This design was run with modified .lib files in place of the original ASAP7 PDK's. Gate delays, capacitances and power were changed (see the excerpt below), so these are not the results of the original ASAP7. The PDK's .lef, .gds and wire RC files are unchanged.

### src/rtl/spi_ram_ctrl_if.sv
// Signal bundle shared by the SPI pins, the controller and the single-port SPI RAM.
// The slave modport is the controller's view; the master modport is the view of the pins and RAM.
interface spi_ram_ctrl_if #(
    parameter int ADDR_SIZE = 8
);
    logic                 ss_n;
    logic                 mosi;
    logic                 miso;
    logic [ADDR_SIZE+1:0] rx_data;
    logic                 rx_valid;
    logic [ADDR_SIZE-1:0] tx_data;
    logic                 tx_valid;

    modport slave (
        input  ss_n, mosi, tx_data, tx_valid,
        output miso, rx_data, rx_valid
    );

    modport master (
        output ss_n, mosi, tx_data, tx_valid,
        input  miso, rx_data, rx_valid
    );
endinterface

### src/rtl/spi_ram_ctrl.sv
// SPI slave sequencer for the single-port SPI RAM: deserialises command words onto rx_data
// and serialises read bytes on miso. Define SPI_RAM_CTRL_CMD_CHECK_EN to reject inconsistent commands.
module spi_ram_ctrl #(
    parameter int ADDR_SIZE = 8
) (
    input  logic          clk,
    input  logic          rst,
    spi_ram_ctrl_if.slave bus
);
    localparam int         CMD_W        = ADDR_SIZE + 2;
    localparam logic [3:0] PAYLOAD_LAST = 4'(CMD_W - 1);
    localparam logic [3:0] BYTE_LAST    = 4'(ADDR_SIZE - 1);

    typedef enum logic [2:0] {IDLE, CHK_CMD, WRITE, READ_ADD, READ_DATA, DRAIN} state_t;
    typedef enum logic [1:0] {RD_PAYLOAD, RD_WAIT, RD_SHIFT} rd_phase_t;

    state_t               r_state;
    rd_phase_t            r_rd_phase;
    logic [3:0]           r_bit_cnt;
    logic [CMD_W-2:0]     r_shift;
    logic [CMD_W-1:0]     r_rx_data;
    logic                 r_rx_valid;
    logic [ADDR_SIZE-2:0] r_tx_shift;
    logic                 r_miso;
    logic                 r_rd_addr_flag;

    state_t               w_state_next;
    logic [CMD_W-1:0]     w_payload;
    logic                 w_done;
    logic                 w_cmd_ok;
    logic                 w_strobe;
    logic                 w_fin_byte;

    assign w_payload = {r_shift, bus.mosi};

`ifdef SPI_RAM_CTRL_CMD_CHECK_EN
    // The state already encodes the type bit: WRITE means type 0, READ_* means type 1.
    always_comb begin
        w_cmd_ok = 1'b0;
        case (r_state)
            WRITE:     w_cmd_ok = (w_payload[CMD_W-1] == 1'b0);
            READ_ADD:  w_cmd_ok = (w_payload[CMD_W-1:CMD_W-2] == 2'b10);
            READ_DATA: w_cmd_ok = (w_payload[CMD_W-1:CMD_W-2] == 2'b11);
            default:   w_cmd_ok = 1'b0;
        endcase
    end
`else
    assign w_cmd_ok = 1'b1;
`endif

    always_ff @(posedge clk or posedge rst) begin
        if (rst) begin
            r_state <= IDLE;
        end else begin
            r_state <= w_state_next;
        end
    end

    always_comb begin
        // NOTE: every signal driven here gets a default first; a path that leaves one unassigned infers a latch.
        w_state_next = r_state;
        w_done       = 1'b0;
        w_fin_byte   = 1'b0;
        if (bus.ss_n) begin
            w_state_next = IDLE;
        end else begin
            case (r_state)
                IDLE:    w_state_next = CHK_CMD;
                CHK_CMD: begin
                    if (!bus.mosi)          w_state_next = WRITE;
                    else if (r_rd_addr_flag) w_state_next = READ_DATA;
                    else                     w_state_next = READ_ADD;
                end
                WRITE, READ_ADD: begin
                    if (r_bit_cnt == PAYLOAD_LAST) begin
                        w_done       = 1'b1;
                        w_state_next = DRAIN;
                    end
                end
                READ_DATA: begin
                    case (r_rd_phase)
                        RD_PAYLOAD: begin
                            if (r_bit_cnt == PAYLOAD_LAST) begin
                                w_done = 1'b1;
                                if (!w_cmd_ok) w_state_next = DRAIN;
                            end
                        end
                        RD_SHIFT: begin
                            if (r_bit_cnt == BYTE_LAST) begin
                                w_fin_byte   = 1'b1;
                                w_state_next = DRAIN;
                            end
                        end
                        default: w_state_next = r_state;
                    endcase
                end
                default: w_state_next = r_state;
            endcase
        end
    end

    assign w_strobe = w_done & w_cmd_ok;

    always_ff @(posedge clk or posedge rst) begin
        if (rst) begin
            r_rd_phase     <= RD_PAYLOAD;
            r_bit_cnt      <= '0;
            r_shift        <= '0;
            r_rx_data      <= '0;
            r_rx_valid     <= 1'b0;
            r_tx_shift     <= '0;
            r_miso         <= 1'b0;
            r_rd_addr_flag <= 1'b0;
        end else begin
            // NOTE: non-blocking assignments so every register samples pre-edge values regardless of statement order.
            r_rx_valid <= w_strobe;
            if (w_strobe) r_rx_data <= w_payload;

            if (w_strobe && (r_state == READ_ADD)) r_rd_addr_flag <= 1'b1;
            else if (w_fin_byte)                   r_rd_addr_flag <= 1'b0;

            if (bus.ss_n || !(r_state inside {WRITE, READ_ADD, READ_DATA})) begin
                r_bit_cnt  <= '0;
                r_miso     <= 1'b0;
                r_rd_phase <= RD_PAYLOAD;
            end else if ((r_state == READ_DATA) && (r_rd_phase == RD_WAIT)) begin
                if (bus.tx_valid) begin
                    r_miso     <= bus.tx_data[ADDR_SIZE-1];
                    r_tx_shift <= bus.tx_data[ADDR_SIZE-2:0];
                    r_bit_cnt  <= '0;
                    r_rd_phase <= RD_SHIFT;
                end
            end else if ((r_state == READ_DATA) && (r_rd_phase == RD_SHIFT)) begin
                if (r_bit_cnt == BYTE_LAST) begin
                    r_miso     <= 1'b0;
                    r_bit_cnt  <= '0;
                    r_rd_phase <= RD_PAYLOAD;
                end else begin
                    r_miso     <= r_tx_shift[ADDR_SIZE-2];
                    r_tx_shift <= {r_tx_shift[ADDR_SIZE-3:0], 1'b0};
                    r_bit_cnt  <= r_bit_cnt + 4'd1;
                end
            end else begin
                r_shift <= w_payload[CMD_W-2:0];
                if (w_done) begin
                    r_bit_cnt <= '0;
                    if (w_state_next == READ_DATA) r_rd_phase <= RD_WAIT;
                end else begin
                    r_bit_cnt <= r_bit_cnt + 4'd1;
                end
            end
        end
    end

    assign bus.miso     = r_miso;
    assign bus.rx_data  = r_rx_data;
    assign bus.rx_valid = r_rx_valid;
endmodule

### src/flat_wrapper.sv
// flat-port wrapper written by rule: the top's interface ports become plain ports
module spi_ram_ctrl_flat 
#(
    parameter int ADDR_SIZE = 8
)
  (clk, rst, bus_ss_n, bus_mosi, bus_tx_data, bus_tx_valid, bus_miso, bus_rx_data, bus_rx_valid);
  spi_ram_ctrl_if #(.ADDR_SIZE(ADDR_SIZE)) bus_i ();
  input  logic clk;
  input  logic rst;
  input wire logic [$bits(bus_i.ss_n)-1:0] bus_ss_n;
  input wire logic [$bits(bus_i.mosi)-1:0] bus_mosi;
  input wire logic [$bits(bus_i.tx_data)-1:0] bus_tx_data;
  input wire logic [$bits(bus_i.tx_valid)-1:0] bus_tx_valid;
  output wire logic [$bits(bus_i.miso)-1:0] bus_miso;
  output wire logic [$bits(bus_i.rx_data)-1:0] bus_rx_data;
  output wire logic [$bits(bus_i.rx_valid)-1:0] bus_rx_valid;
  assign bus_i.ss_n = bus_ss_n;
  assign bus_i.mosi = bus_mosi;
  assign bus_i.tx_data = bus_tx_data;
  assign bus_i.tx_valid = bus_tx_valid;
  assign bus_miso = bus_i.miso;
  assign bus_rx_data = bus_i.rx_data;
  assign bus_rx_valid = bus_i.rx_valid;
  spi_ram_ctrl #(.ADDR_SIZE(ADDR_SIZE)) u_core (.clk(clk), .rst(rst), .bus(bus_i));
endmodule
### config.mk
export PLATFORM = asap7
export DESIGN_NAME = spi_ram_ctrl_flat
export DESIGN_NICKNAME = d
export VERILOG_FILES = /design/src/rtl/spi_ram_ctrl_if.sv /design/src/rtl/spi_ram_ctrl.sv /design/src/flat_wrapper.sv
export SDC_FILE = /design/constraint.sdc
export NUM_CORES = 1
export LEC_CHECK = 0
export ABC_AREA = 1
export BUFFER_PORTS_ARGS = -buffer_cell BUFx2_ASAP7_75t_R
export CAP_MARGIN = 20
export CORE_ASPECT_RATIO = 2
export CORE_MARGIN = 1
export CORE_UTILIZATION = 57
export CORNER = TC
export CTS_BUF_LIST = BUFx8_ASAP7_75t_R
export DETAILED_ROUTE_END_ITERATION = 10
export PLACE_DENSITY = 0.86
export SKIP_CTS_REPAIR_TIMING = 1
export SLEW_MARGIN = 10
export SYNTH_ARGS = -nofsm -noshare
export SYNTH_HDL_FRONTEND = slang
export SYNTH_SLANG_ARGS = --single-unit
export TC_NLDM_LIB_FILES = /design/modified/asap7sc7p5t_AO_RVT_TT_nldm_211120.lib /design/modified/asap7sc7p5t_INVBUF_RVT_TT_nldm_220122.lib /design/modified/asap7sc7p5t_OA_RVT_TT_nldm_211120.lib /design/modified/asap7sc7p5t_SIMPLE_RVT_TT_nldm_211120.lib /design/modified/asap7sc7p5t_SEQ_RVT_TT_nldm_220123.lib
### constraint.sdc
# times in ps, capacitances in fF
create_clock -name clk -period 265 [get_ports clk]
set_input_delay 0 -clock clk [delete_from_list [all_inputs] [get_ports clk]]
set_output_delay 0 -clock clk [all_outputs]
set_load 2 [all_outputs]
### asap7_excerpts/config.mk
# Excerpt of asap7/config.mk
# The design's config.mk overrides what is set with ?=.
export DONT_USE_CELLS          = *x1p*_ASAP7* *xp*_ASAP7*
export DONT_USE_CELLS          += SDF* ICG*
export IO_PLACER_H             ?= M4
export IO_PLACER_V             ?= M5
export MIN_ROUTING_LAYER       ?= M2
export MIN_CLK_ROUTING_LAYER   ?= M4
export MAX_ROUTING_LAYER       ?= M7
### asap7_excerpts/tech.lef
# Excerpt of asap7/lef/asap7_tech_1x_201209.lef
LAYER M1
  TYPE ROUTING ;
  DIRECTION VERTICAL ;
  PITCH 0.036 ;
  WIDTH 0.018 ;
END M1
LAYER M2
  TYPE ROUTING ;
  DIRECTION HORIZONTAL ;
  WIDTH 0.018 ;
  PITCH 0.045 0.036 ;
END M2
LAYER M3
  TYPE ROUTING ;
  DIRECTION VERTICAL ;
  PITCH 0.036 ;
  WIDTH 0.018 ;
END M3
LAYER M4
  TYPE ROUTING ;
  DIRECTION HORIZONTAL ;
  PITCH 0.048 ;
  WIDTH 0.024 ;
END M4
LAYER M5
  TYPE ROUTING ;
  DIRECTION VERTICAL ;
  PITCH 0.048 ;
  WIDTH 0.024 ;
END M5
LAYER M6
  TYPE ROUTING ;
  DIRECTION HORIZONTAL ;
  PITCH 0.064 ;
  WIDTH 0.032 ;
END M6
LAYER M7
  TYPE ROUTING ;
  DIRECTION VERTICAL ;
  PITCH 0.064 ;
  WIDTH 0.032 ;
  TYPE ROUTING ;
  DIRECTION VERTICAL ;
END M7
# Excerpt of asap7/lef/asap7sc7p5t_28_R_1x_220121a.lef
SITE asap7sc7p5t
  CLASS CORE ;
  SIZE 0.054 BY 0.270 ;
END asap7sc7p5t
### asap7_excerpts/setRC.tcl
# Excerpt of asap7/setRC.tcl
# Resistance in kohm and capacitance in fF, per um of wire. Final timing uses extracted values instead.
set_layer_rc -layer M2 -resistance 4.62311E-02 -capacitance 1.84542E-01
set_layer_rc -layer M3 -resistance 3.63251E-02 -capacitance 1.53955E-01
set_layer_rc -layer M4 -resistance 2.03083E-02 -capacitance 1.89434E-01
set_layer_rc -layer M5 -resistance 1.93005E-02 -capacitance 1.71593E-01
set_layer_rc -layer M6 -resistance 1.18619E-02 -capacitance 1.76146E-01
set_layer_rc -layer M7 -resistance 1.25311E-02 -capacitance 1.47030E-01
set_wire_rc -signal -resistance 3.23151E-02 -capacitance 1.73323E-01
set_wire_rc -clock -resistance 5.13971E-02 -capacitance 1.44549E-01
### asap7_excerpts/modified/cells.lib
/* modified .lib: these are not the original PDK's values */
/* An excerpt, not the whole library; the values are the modified ones that the flow read. It holds,
   for a selection of cell families, the type with the most total area after synthesis. It also
   covers part of the worst setup path after layout. Delay tables are given for some arcs of that
   path, cut to the rows and columns near its slews and loads. Further tables are examples, with
   their first few index points only. All files have the units and conditions of the first.
   Everything else is left out. */
/* /design/modified/asap7sc7p5t_AO_RVT_TT_nldm_211120.lib (modified) */
library (asap7sc7p5t_AO_RVT_TT_nldm_211120) {
  delay_model : table_lookup;
  capacitive_load_unit (1,ff);
  leakage_power_unit : "1pW";
  time_unit : "1ps";
  voltage_unit : "1V";
  input_threshold_pct_fall : 50;
  input_threshold_pct_rise : 50;
  nom_voltage : 0.7;
  output_threshold_pct_fall : 50;
  output_threshold_pct_rise : 50;
  slew_lower_threshold_pct_fall : 10;
  slew_lower_threshold_pct_rise : 10;
  slew_upper_threshold_pct_fall : 90;
  slew_upper_threshold_pct_rise : 90;
  lu_table_template (delay_template_7x7_x1) {
    variable_1 : input_net_transition;
    variable_2 : total_output_net_capacitance;
  }
  power_lut_template (power_template_7x7_x1) {
    variable_1 : input_transition_time;
    variable_2 : total_output_net_capacitance;
  }
  cell (AO21x1_ASAP7_75t_R) {
    area : 0.08748;
    leakage_power () {
      value : 174.72;
    }
    pin (Y) {
      direction : output;
      function : "(A1 * A2) + (B)";
      timing () {
        related_pin : "A1";
        timing_sense : positive_unate;
        timing_type : combinational;
        cell_fall (delay_template_7x7_x1) {
          index_1 ("10, 20, 40");
          index_2 ("5.76, 11.52");
          values ( \
            "31.7131, 46.9401", \
            "34.3595, 49.5759", \
            "38.9785, 54.2091" \
          );
        }
      }
      internal_power () {
        related_pin : "B";
        when : "(!A1 * !A2)";
        rise_power (power_template_7x7_x1) {
          index_1 ("5, 10, 20");
          index_2 ("0.72, 1.44, 2.88");
          values ( \
            "0.057611, 0.0599218, 0.0618136", \
            "0.0552398, 0.0574201, 0.0593815", \
            "0.0529165, 0.054754, 0.0572291" \
          );
        }
      }
    }
    pin (A1) {
      direction : input;
      capacitance : 0.650549;
      rise_capacitance : 0.650549;
      fall_capacitance : 0.64055;
    }
    pin (A2) {
      direction : input;
      capacitance : 0.666923;
      rise_capacitance : 0.666923;
      fall_capacitance : 0.666444;
    }
    pin (B) {
      direction : input;
      capacitance : 0.667762;
      rise_capacitance : 0.660477;
      fall_capacitance : 0.667762;
    }
  }
  cell (AO21x2_ASAP7_75t_R) {
    area : 0.10206;
    pin (Y) {
      direction : output;
      function : "(A1 * A2) + (B)";
      timing () {
        related_pin : "A2";
        timing_sense : positive_unate;
        timing_type : combinational;
        cell_rise (delay_template_7x7_x1) {
          index_1 ("40, 80, 160");
          index_2 ("1.44, 2.88, 5.76");
          values ( \
            "24.4859, 27.4909, 32.6598", \
            "30.192, 33.251, 38.467", \
            "37.8149, 41.0582, 46.3726" \
          );
        }
      }
    }
    pin (A1) {
      direction : input;
      capacitance : 0.650917;
      rise_capacitance : 0.650917;
      fall_capacitance : 0.642056;
    }
    pin (A2) {
      direction : input;
      capacitance : 0.669006;
      rise_capacitance : 0.669006;
      fall_capacitance : 0.668536;
    }
    pin (B) {
      direction : input;
      capacitance : 0.669762;
      rise_capacitance : 0.661291;
      fall_capacitance : 0.669762;
    }
  }
}
/* /design/modified/asap7sc7p5t_INVBUF_RVT_TT_nldm_220122.lib (modified) */
library (asap7sc7p5t_INVBUF_RVT_TT_nldm_211120) {
  lu_table_template (delay_template_7x7_x1) {
    variable_1 : input_net_transition;
    variable_2 : total_output_net_capacitance;
  }
  cell (BUFx2_ASAP7_75t_R) {
    area : 0.0729;
    leakage_power () {
      value : 128.24;
    }
    pin (Y) {
      direction : output;
      function : "A";
      timing () {
        related_pin : "A";
        timing_sense : positive_unate;
        timing_type : combinational;
        cell_rise (delay_template_7x7_x1) {
          index_1 ("5, 10");
          index_2 ("1.44, 2.88, 5.76");
          values ( \
            "9.5979, 11.477, 14.8632", \
            "10.6054, 12.445, 15.8933" \
          );
        }
      }
    }
    pin (A) {
      direction : input;
      capacitance : 0.480851;
      rise_capacitance : 0.480851;
      fall_capacitance : 0.480807;
    }
  }
  cell (INVx1_ASAP7_75t_R) {
    area : 0.04374;
    leakage_power () {
      value : 43.485;
    }
    pin (Y) {
      direction : output;
      function : "!A";
    }
    pin (A) {
      direction : input;
      capacitance : 0.787309;
      rise_capacitance : 0.787309;
      fall_capacitance : 0.786952;
    }
  }
  cell (INVx4_ASAP7_75t_R) {
    area : 0.08748;
    pin (Y) {
      direction : output;
      function : "!A";
      timing () {
        related_pin : "A";
        timing_sense : negative_unate;
        timing_type : combinational;
        cell_fall (delay_template_7x7_x1) {
          index_1 ("20, 40, 80");
          index_2 ("2.88, 5.76, 11.52");
          values ( \
            "10.4624, 14.106, 19.714", \
            "13.7026, 18.7974, 26.3426", \
            "17.838, 24.8899, 35.3641" \
          );
        }
      }
    }
    pin (A) {
      direction : input;
      capacitance : 2.96729;
      rise_capacitance : 2.96685;
      fall_capacitance : 2.96729;
    }
  }
}
/* /design/modified/asap7sc7p5t_OA_RVT_TT_nldm_211120.lib (modified) */
library (asap7sc7p5t_OA_RVT_TT_nldm_211120) {
  lu_table_template (delay_template_7x7_x1) {
    variable_1 : input_net_transition;
    variable_2 : total_output_net_capacitance;
  }
  cell (OAI21x1_ASAP7_75t_R) {
    area : 0.11664;
    leakage_power () {
      value : 218.533;
    }
    pin (Y) {
      direction : output;
      function : "(!A1 * !A2) + (!B)";
      timing () {
        related_pin : "A1";
        timing_sense : negative_unate;
        timing_type : combinational;
        cell_rise (delay_template_7x7_x1) {
          index_1 ("5, 10");
          index_2 ("0.72, 1.44, 2.88");
          values ( \
            "7.95533, 10.1497, 14.5046", \
            "9.12342, 11.3398, 15.7222" \
          );
        }
      }
    }
    pin (A1) {
      direction : input;
      capacitance : 1.40162;
      rise_capacitance : 1.40162;
      fall_capacitance : 1.38228;
    }
    pin (A2) {
      direction : input;
      capacitance : 1.20015;
      rise_capacitance : 1.20015;
      fall_capacitance : 1.20005;
    }
    pin (B) {
      direction : input;
      capacitance : 1.57587;
      rise_capacitance : 1.57317;
      fall_capacitance : 1.57587;
    }
  }
}
/* /design/modified/asap7sc7p5t_SIMPLE_RVT_TT_nldm_211120.lib (modified) */
library (asap7sc7p5t_SIMPLE_RVT_TT_nldm_211120) {
  lu_table_template (delay_template_7x7_x1) {
    variable_1 : input_net_transition;
    variable_2 : total_output_net_capacitance;
  }
  power_lut_template (power_template_7x7_x1) {
    variable_1 : input_transition_time;
    variable_2 : total_output_net_capacitance;
  }
  cell (AND2x2_ASAP7_75t_R) {
    area : 0.08748;
    leakage_power () {
      value : 266.619;
    }
    pin (Y) {
      direction : output;
      function : "(A * B)";
      timing () {
        related_pin : "B";
        timing_sense : positive_unate;
        timing_type : combinational;
        cell_fall (delay_template_7x7_x1) {
          index_1 ("5, 10, 20");
          index_2 ("2.88, 5.76");
          values ( \
            "12.8192, 15.892", \
            "13.8095, 16.8806", \
            "15.9291, 19.0086" \
          );
        }
      }
    }
    pin (A) {
      direction : input;
      capacitance : 0.618657;
      rise_capacitance : 0.618657;
      fall_capacitance : 0.601732;
    }
    pin (B) {
      direction : input;
      capacitance : 0.673692;
      rise_capacitance : 0.673312;
      fall_capacitance : 0.673692;
    }
  }
  cell (AND3x4_ASAP7_75t_R) {
    area : 0.20412;
    pin (Y) {
      direction : output;
      function : "(A * B * C)";
      timing () {
        related_pin : "A";
        timing_sense : positive_unate;
        timing_type : combinational;
        cell_fall (delay_template_7x7_x1) {
          index_1 ("10, 20");
          index_2 ("2.88, 5.76");
          values ( \
            "14.5785, 16.5703", \
            "16.695, 18.6792" \
          );
        }
      }
    }
    pin (A) {
      direction : input;
      capacitance : 1.27349;
      rise_capacitance : 1.27167;
      fall_capacitance : 1.27349;
    }
    pin (B) {
      direction : input;
      capacitance : 1.21964;
      rise_capacitance : 1.21964;
      fall_capacitance : 1.17296;
    }
    pin (C) {
      direction : input;
      capacitance : 1.26053;
      rise_capacitance : 1.26053;
      fall_capacitance : 1.21249;
    }
  }
  cell (NAND2x1_ASAP7_75t_R) {
    area : 0.08748;
    leakage_power () {
      value : 99.4467;
    }
    pin (Y) {
      direction : output;
      function : "(!A) + (!B)";
    }
    pin (A) {
      direction : input;
      capacitance : 1.00008;
      rise_capacitance : 1.00008;
      fall_capacitance : 0.963511;
    }
    pin (B) {
      direction : input;
      capacitance : 1.00023;
      rise_capacitance : 0.998731;
      fall_capacitance : 1.00023;
    }
  }
  cell (NAND2x2_ASAP7_75t_R) {
    area : 0.1458;
    pin (Y) {
      direction : output;
      function : "(!A) + (!B)";
      timing () {
        related_pin : "A";
        timing_sense : negative_unate;
        timing_type : combinational;
        cell_rise (delay_template_7x7_x1) {
          index_1 ("40, 80, 160");
          index_2 ("5.76, 11.52, 23.04");
          values ( \
            "30.1609, 41.0957, 62.3813", \
            "41.2155, 54.8183, 76.8235", \
            "56.7705, 75.6984, 104.241" \
          );
        }
      }
    }
    pin (A) {
      direction : input;
      capacitance : 1.94127;
      rise_capacitance : 1.94127;
      fall_capacitance : 1.86602;
    }
    pin (B) {
      direction : input;
      capacitance : 2.05992;
      rise_capacitance : 2.05852;
      fall_capacitance : 2.05992;
    }
  }
  cell (NOR2x1_ASAP7_75t_R) {
    area : 0.08748;
    leakage_power () {
      value : 71.3946;
    }
    pin (Y) {
      direction : output;
      function : "(!A * !B)";
      timing () {
        related_pin : "A";
        timing_sense : negative_unate;
        timing_type : combinational;
        cell_rise (delay_template_7x7_x1) {
          index_1 ("5, 10");
          index_2 ("0.72, 1.44");
          values ( \
            "8.45149, 11.0064", \
            "9.82071, 12.3957" \
          );
        }
      }
      internal_power () {
        related_pin : "B";
        rise_power (power_template_7x7_x1) {
          index_1 ("5, 10, 20");
          index_2 ("0.72, 1.44, 2.88");
          values ( \
            "0.182465, 0.186041, 0.18861", \
            "0.17668, 0.182182, 0.183709", \
            "0.172708, 0.17564, 0.178898" \
          );
        }
      }
    }
    pin (A) {
      direction : input;
      capacitance : 0.981333;
      rise_capacitance : 0.944468;
      fall_capacitance : 0.981333;
    }
    pin (B) {
      direction : input;
      capacitance : 0.996836;
      rise_capacitance : 0.996836;
      fall_capacitance : 0.994416;
    }
  }
  cell (OR3x1_ASAP7_75t_R) {
    area : 0.08748;
    leakage_power () {
      value : 85.9443;
    }
    pin (Y) {
      direction : output;
      function : "(A) + (B) + (C)";
      timing () {
        related_pin : "A";
        timing_sense : positive_unate;
        timing_type : combinational;
        cell_rise (delay_template_7x7_x1) {
          index_1 ("5, 10");
          index_2 ("0.72, 1.44");
          values ( \
            "9.0472, 11.1282", \
            "10.1867, 12.2637" \
          );
        }
      }
    }
    pin (A) {
      direction : input;
      capacitance : 0.556018;
      rise_capacitance : 0.556018;
      fall_capacitance : 0.554047;
    }
    pin (B) {
      direction : input;
      capacitance : 0.519878;
      rise_capacitance : 0.509238;
      fall_capacitance : 0.519878;
    }
    pin (C) {
      direction : input;
      capacitance : 0.520147;
      rise_capacitance : 0.508515;
      fall_capacitance : 0.520147;
    }
  }
  cell (TIEHIx1_ASAP7_75t_R) {
    area : 0.04374;
    leakage_power () {
      value : 1.09604;
    }
    pin (H) {
      direction : output;
      function : "1";
    }
  }
  cell (XNOR2x2_ASAP7_75t_R) {
    area : 0.16038;
    leakage_power () {
      value : 215.249;
    }
    pin (Y) {
      direction : output;
      function : "(A * B) + (!A * !B)";
      timing () {
        related_pin : "A";
        timing_sense : positive_unate;
        timing_type : combinational;
        when : "B";
        cell_rise (delay_template_7x7_x1) {
          index_1 ("5, 10");
          index_2 ("1.44, 2.88, 5.76");
          values ( \
            "21.0035, 24.5481, 30.6354", \
            "22.1109, 25.655, 31.7435" \
          );
        }
      }
    }
    pin (A) {
      direction : input;
      capacitance : 1.0991;
      rise_capacitance : 1.09428;
      fall_capacitance : 1.0991;
    }
    pin (B) {
      direction : input;
      capacitance : 1.06259;
      rise_capacitance : 1.06259;
      fall_capacitance : 0.94442;
    }
  }
}
/* /design/modified/asap7sc7p5t_SEQ_RVT_TT_nldm_220123.lib (modified) */
library (asap7sc7p5t_SEQ_RVT_TT_nldm_220123) {
  lu_table_template (delay_template_7x7) {
    variable_1 : input_net_transition;
    variable_2 : total_output_net_capacitance;
  }
  power_lut_template (passive_power_template_7x1) {
    variable_1 : input_transition_time;
  }
  cell (DFFASRHQNx1_ASAP7_75t_R) {
    area : 0.37908;
    leakage_power () {
      value : 294.326;
    }
    pin (QN) {
      direction : output;
      function : "IQN";
      timing () {
        related_pin : "CLK";
        timing_sense : non_unate;
        timing_type : rising_edge;
        cell_rise (delay_template_7x7) {
          index_1 ("5, 10");
          index_2 ("2.88, 5.76");
          values ( \
            "39.001, 47.4652", \
            "40.0382, 48.503" \
          );
        }
      }
    }
    pin (CLK) {
      direction : input;
      capacitance : 0.486044;
      rise_capacitance : 0.486044;
      fall_capacitance : 0.484151;
      internal_power () {
        when : "(!D * !RESETN * !SETN * !QN)";
        rise_power (passive_power_template_7x1) {
          index_1 ("5, 10");
          values ( \
            "0.136177, 0.134695" \
          );
        }
      }
    }
    pin (D) {
      direction : input;
      capacitance : 0.589763;
      rise_capacitance : 0.589763;
      fall_capacitance : 0.586693;
    }
    pin (RESETN) {
      direction : input;
      capacitance : 0.776779;
      rise_capacitance : 0.776779;
      fall_capacitance : 0.77419;
    }
    pin (SETN) {
      direction : input;
      capacitance : 1.13342;
      rise_capacitance : 1.1311;
      fall_capacitance : 1.13342;
    }
    ff (IQN,IQNN) {
      clear : "!SETN";
      clocked_on : "CLK";
      next_state : "!D";
      preset : "!RESETN";
    }
  }
}
(results with the modified .lib)
# Word level (Yosys, flattened, before mapping)
# Index checks and enable logic that the tools add are counted.
# word_totals
reg_bits	38
latchBits	0
ram_bits	0
romBits	0
output_inout_bits	12
memories	0
# classes
add_sub_neg	1
multipliers	0
div	0
magnitude_cmp	0
n_eq_ne	13
n_shift	0
n_mux	39
n_bitwise	3
n_reduce_logical	18
# ops
operator	n
$mux W7	4
$mux W4	6
$mux W3	6
$mux W1	14
$mux W2	7
$pmux W3 S4	1
$reduce_and A4 Y1	2
$reduce_bool A4 Y1	2
$eq A3 B2 Y1 const B	2
$eq A3 B3 Y1 const B	2
$reduce_bool A3 Y1	2
$add A4 B1 Y4 const B	1
$eq A4 B3 Y1 const B	1
$eq A4 B4 Y1 const B	1
$ne A2 B2 Y1 const B	2
$ne A4 B1 Y1 const B	1
$reduce_bool A2 Y1	2
$eq A3 B1 Y1 const B	1
$logic_and A1 B1 Y1	3
$logic_not A3 Y1	1
$ne A3 B2 Y1 const B	1
$not A1 Y1	3
$reduce_and A3 Y1	1
$eq A2 B1 Y1 const B	1
7 further kinds	7

# Logic depth before layout (Yosys ltp)
# logic_depth
depth_word	11
depth_mapped	9
ltp_nobuf	9

# Worst setup path after synthesis
# Ideal clock, no wire load.
# synth_path
kind	register to register
start	register u_core.r_state[2]
end	register u_core.r_tx_shift[0]
arrival_time_ps	187.7
t_required_ps	253.8
slack_ps	66.1
path_stages_with_launch	9
n_path_buf	1
synth_period_minus_slack_ps	198.9
path_cell_list	DFFASRHQNx1 INVx4 NOR2x2 OAI21x1 INVx2 OA21x2 BUFx6f NAND2x2 AO21x2
# synth_via
elab_chain_cells	6
elab_cells_between_ends	14
classes_between	5 x eq/ne; 1 x mux; 1 x bitwise; 7 x reduce/logical
# synth_lines
item	line	rtl
start: declaration	spi_ram_ctrl.sv:17	state_t r_state;
start signal: assignment	spi_ram_ctrl.sv:55	r_state <= w_state_next;
$eq A3 B2 Y1 or $eq A3 B3 Y1 (tied branches)	spi_ram_ctrl.sv:122, spi_ram_ctrl.sv:126, spi_ram_ctrl.sv:133	
$reduce_bool A3 Y1	spi_ram_ctrl.sv:122	if (bus.ss_n || !(r_state inside {WRITE, READ_ADD, READ_DATA})) begin
$logic_not A1 Y1	spi_ram_ctrl.sv:122	
$logic_or A1 B1 Y1	spi_ram_ctrl.sv:122	
$not A1 Y1 (no line)	-	
$reduce_and A4 Y1 (no line)	-	
end signal: assignment	spi_ram_ctrl.sv:129	r_tx_shift <= bus.tx_data[ADDR_SIZE-2:0];
end signal: assignment	spi_ram_ctrl.sv:140	r_tx_shift <= {r_tx_shift[ADDR_SIZE-3:0], 1'b0};
end: declaration	spi_ram_ctrl.sv:23	logic [ADDR_SIZE-2:0] r_tx_shift;
# Parallel ways exist; a longest one is shown, timed or not.
# A chain may end at the register's enable or synchronous reset.

# Worst setup path in the final report
# Same ends and word-level chain as after synthesis.

# Cells and area after synthesis, for the excerpt's cell types
# synth_cell_usage
cell_type	n	total_area_um2
DFFASRHQNx1	38	14.405
AO21x1	27	2.362
NOR2x1	22	1.925
OAI21x1	11	1.283
AND2x2	14	1.225
INVx1	27	1.181
OR3x1	6	0.525
BUFx2	5	0.364
NAND2x1	4	0.350
NAND2x2	2	0.292
AND3x4	1	0.204
XNOR2x2	1	0.160
AO21x2	1	0.102
INVx4	1	0.087
TIEHIx1	1	0.044
other types (16)	46	4.899
all cells	207	29.408

# Cell delays on the worst setup path of the routed design
# Loads are pin plus wire capacitance. Wire resistance can move a delay away from a plain table lookup.
# layout_launch
kind	register to register
launch_clock_arrival_ps	25.8
# layout_path_arcs
cell_type	arc	edge_in_out	input_wire_delay_ps	input_slew_ps	load_cap_fF	cell_delay_ps
DFFASRHQNx1	CLK -> QN	rise -> rise	0.0	9.1	5.35	46.8
INVx4	A -> Y	rise -> fall	0.7	37.3	3.46	14.1
AND3x4	A -> Y	fall -> fall	0.4	16.1	3.88	16.5
AND2x2	B -> Y	fall -> fall	0.3	8.2	5.38	15.7
AO21x1	A1 -> Y	fall -> fall	0.8	14.4	9.43	42.1
NAND2x2	A -> Y	fall -> rise	0.6	57.8	9.90	43.5
AO21x2	A2 -> Y	rise -> rise	0.9	56.3	0.70	25.2
# layout_path_end
arrival_time_ps	233.2
t_required_ps	280.7
slack_ps	47.5

(results with the modified .lib)
==> impl_metrics.yaml <==
critical_path:
  path_max_fanout: 10
  reg2regPathDepth: 6
  start_kind: "flop"
  r2r_start: "u_core.r_state[2]"
  critical_path_arrival_ps: 233
  r2r_setup_slack_ps: 48
  worstSetupPathType: "flop to flop"
  reg2reg_to: "u_core.r_tx_shift[0]"
  required_ps: 281
  end_kind: "flop"
synthesis:
  yosys_warnings: 1
  synthesis.area_sq_um: 29.4
  synth_cells: 207
  synth_xor_area_frac: 0.0109
  syn_area_per_cell_sq_um: 0.142
  synthAdderAreaFrac: 0
  synthSimpleGateAreaFrac: 0.206
  synth_cell_type_count: 31
  synth_comb_area_leader: "compound AO/OA/AOI/OAI gates"
  yosysSeqAreaShare: 0.490
  synth-seq-cells: 38
  synth_compound_area_frac: 0.212
route:
  ant_nets: 0
  drt_iter0_drc: 59
  viasPerCell: 5.37
  drt_wl_total_um: 488
  drcViolationCount: 0
  via_count: 1884
  wl_per_cell_um: 1.39
  drt-pass1-iter-count: 4
cts:
  clock_latency_ps: 26
  clock-sinks: 38
  cts_tree: "built"
  cts.clk_slew.worst_paths_ps: 9
  htree_levels: 2
  clockRootBuffer: "BUFx8"
  cts.path.max_buffers: 2
  cts-buffers-inserted: 5
final_layout:
  drive_above_1_share: 0.267
  area_growth_pct: 22.3
  layout.cells.most_common_list: "DFFASRHQNx1 (38), TIEHIx1 (38), BUFx2 (29)"
  diodes: 0
  nets: 289
floorplanning:
  num_rows: 37
  die_h_um: 12.2
  core_area_sq_um: 50.2
  io_pins: 25
  die_w_um: 7.08
  dieArea_sq_um: 86.1
  start_util: 0.586
timing:
  fin_setup_tns_ps: 0
  fin_skew_ps: 1.46
  period_minus_slack_ps: 217
  setup_viol: 0
  worst_pin_slew_ps: 120
  finalMaxSlewViolations: 0
  rsz0062_at_grt: "false"
  post-route-period-util: 0.821
  hold_viol: 0
  relSlewSlack: 0.624
  fmax_ghz: 4.60
status:
  status: "complete, no violations"
pwr:
  ir_worst_vdd_v: 0.00461
  p_switching_mw: 0.118
  p_leak_nw: 33.0
  pwr-share-seq: 0.379
  power_mw: 0.270
  power_frac_comb: 0.172
  p_clk_frac: 0.449
  cell_internal_pwr_mw: 0.152
  power.density_nw_per_um2: 7510
  swShare: 0.435
global_route:
  grt_max_degree: 27
  globalRouteTotalUtil: 0.0740
  overflow: 0
  grt_pass1_wl_um: 818
  grt_pass1_vias: 1900
min_path:
  min-delay-start: "bus_tx_valid"
  hold_end: "u_core.r_bit_cnt[0]"
  hold_depth: 4
  min_path_type: "input pin to flop"
run:
  maxCapViolations: 0
placed_design:
  place_congestion: 0.529
  io_buffers: 24
  dp_hpwl_um: 389
metrics by stage:
stage                     worst slack [ps]   util  instance area (sq um)  hold slack (ps)  cells
after floorplan                       66.1      -                   31.0             8.33    244
after global placement                49.9  0.688                   34.5             12.6    338
after detailed placement              50.0  0.688                   34.5             12.8    338
after CTS                             48.8  0.710                   35.6            -14.9    346
after global routing                  38.5  0.717                   36.0             1.31    351
final                                 47.5  0.717                   36.0             2.36    351
layout make-up:
type                            count  area [sq um]
Timing Repair Buffer               34          2.55
Multi-Input combinational cell    127          12.6
Tie cell                           38          1.66
Tap cell                           74          2.16
Inverter                           32          1.52
Clock inverter                      3         0.190
Fill cell                         272          14.2
Sequential cell                    38          14.4
Clock buffer                        5         0.875
registers in the layout, summed over array words and instances (netlist names):
name / count
u_core.r_tx_shift: 7
u_core.r_state: 3
u_core.r_shift: 9
u_core.bus.rx_data: 10
u_core.bus.rx_valid: 1
u_core.bus.miso: 1
u_core.r_rd_addr_flag: 1
u_core.r_bit_cnt: 4
u_core.r_rd_phase: 2
power by group through the flow:
stage,sequential (mW),clock (mW),combinational (mW)
final,0.102,0.121,0.0464
after floorplan,0.0998,0,0.0385
after global routing,0.104,0.128,0.0495
after global placement,0.103,0,0.0444
after CTS,0.102,0.123,0.0452
after detailed placement,0.103,0,0.0450
worst max-delay path: stages, from the launching register on:
cell and delay, ps:
DFFASRHQNx1 47, INVx4 14, AND3x4 16, AND2x2 16, AO21x1 42, NAND2x2 44
AO21x2 25
metal layers:
layer | GRT usage | wire (um)
M7 | 0 | 0
M6 | 0 | 0
M5 | 0.0325 | 17
M4 | 0.0282 | 36
M3 | 0.173 | 291
M2 | 0.123 | 143
cells by family after synthesis:
kind of cell / Yosys count
buffers and inverters: 41
XOR/XNOR: 2
other: 1
AND/OR/NAND/NOR: 65
AO/OA/AOI/OAI: 60
flip-flops: 38
Yosys cell counts (all sizes together):
master / count / area [sq um]
OA21: 3 / 0.306
AND4: 1 / 0.117
TIEHI: 1 / 0.0437
XOR2: 1 / 0.160
XNOR2: 1 / 0.160
NOR2: 23 / 2.07
INV: 32 / 1.52
AO32: 2 / 0.233
OAI21: 11 / 1.28
AOI21: 13 / 1.52
DFFASRHQN: 38 / 14.4
OR2: 2 / 0.175
AND2: 15 / 1.37
AND3: 12 / 1.17
AO21: 28 / 2.46
BUF: 9 / 0.831
AO22: 1 / 0.131
OR3: 6 / 0.525
NAND2: 6 / 0.642
OAI22: 1 / 0.146
AOI22: 1 / 0.146
how the worst max path moves through the flow:
stage,from,cells after the start,slack [ps],endpoint
after global routing,u_core.r_state[2],7,39,u_core.r_tx_shift[0]
after global placement,u_core.r_state[2],6,50,u_core.r_tx_shift[0]
after floorplan,u_core.r_state[2],8,66,u_core.r_tx_shift[0]
final,u_core.r_state[2],6,48,u_core.r_tx_shift[0]
after detailed placement,u_core.r_state[2],6,50,u_core.r_tx_shift[0]
after CTS,u_core.r_state[2],6,49,u_core.r_tx_shift[0]
(Power assumes the default switching activity.)
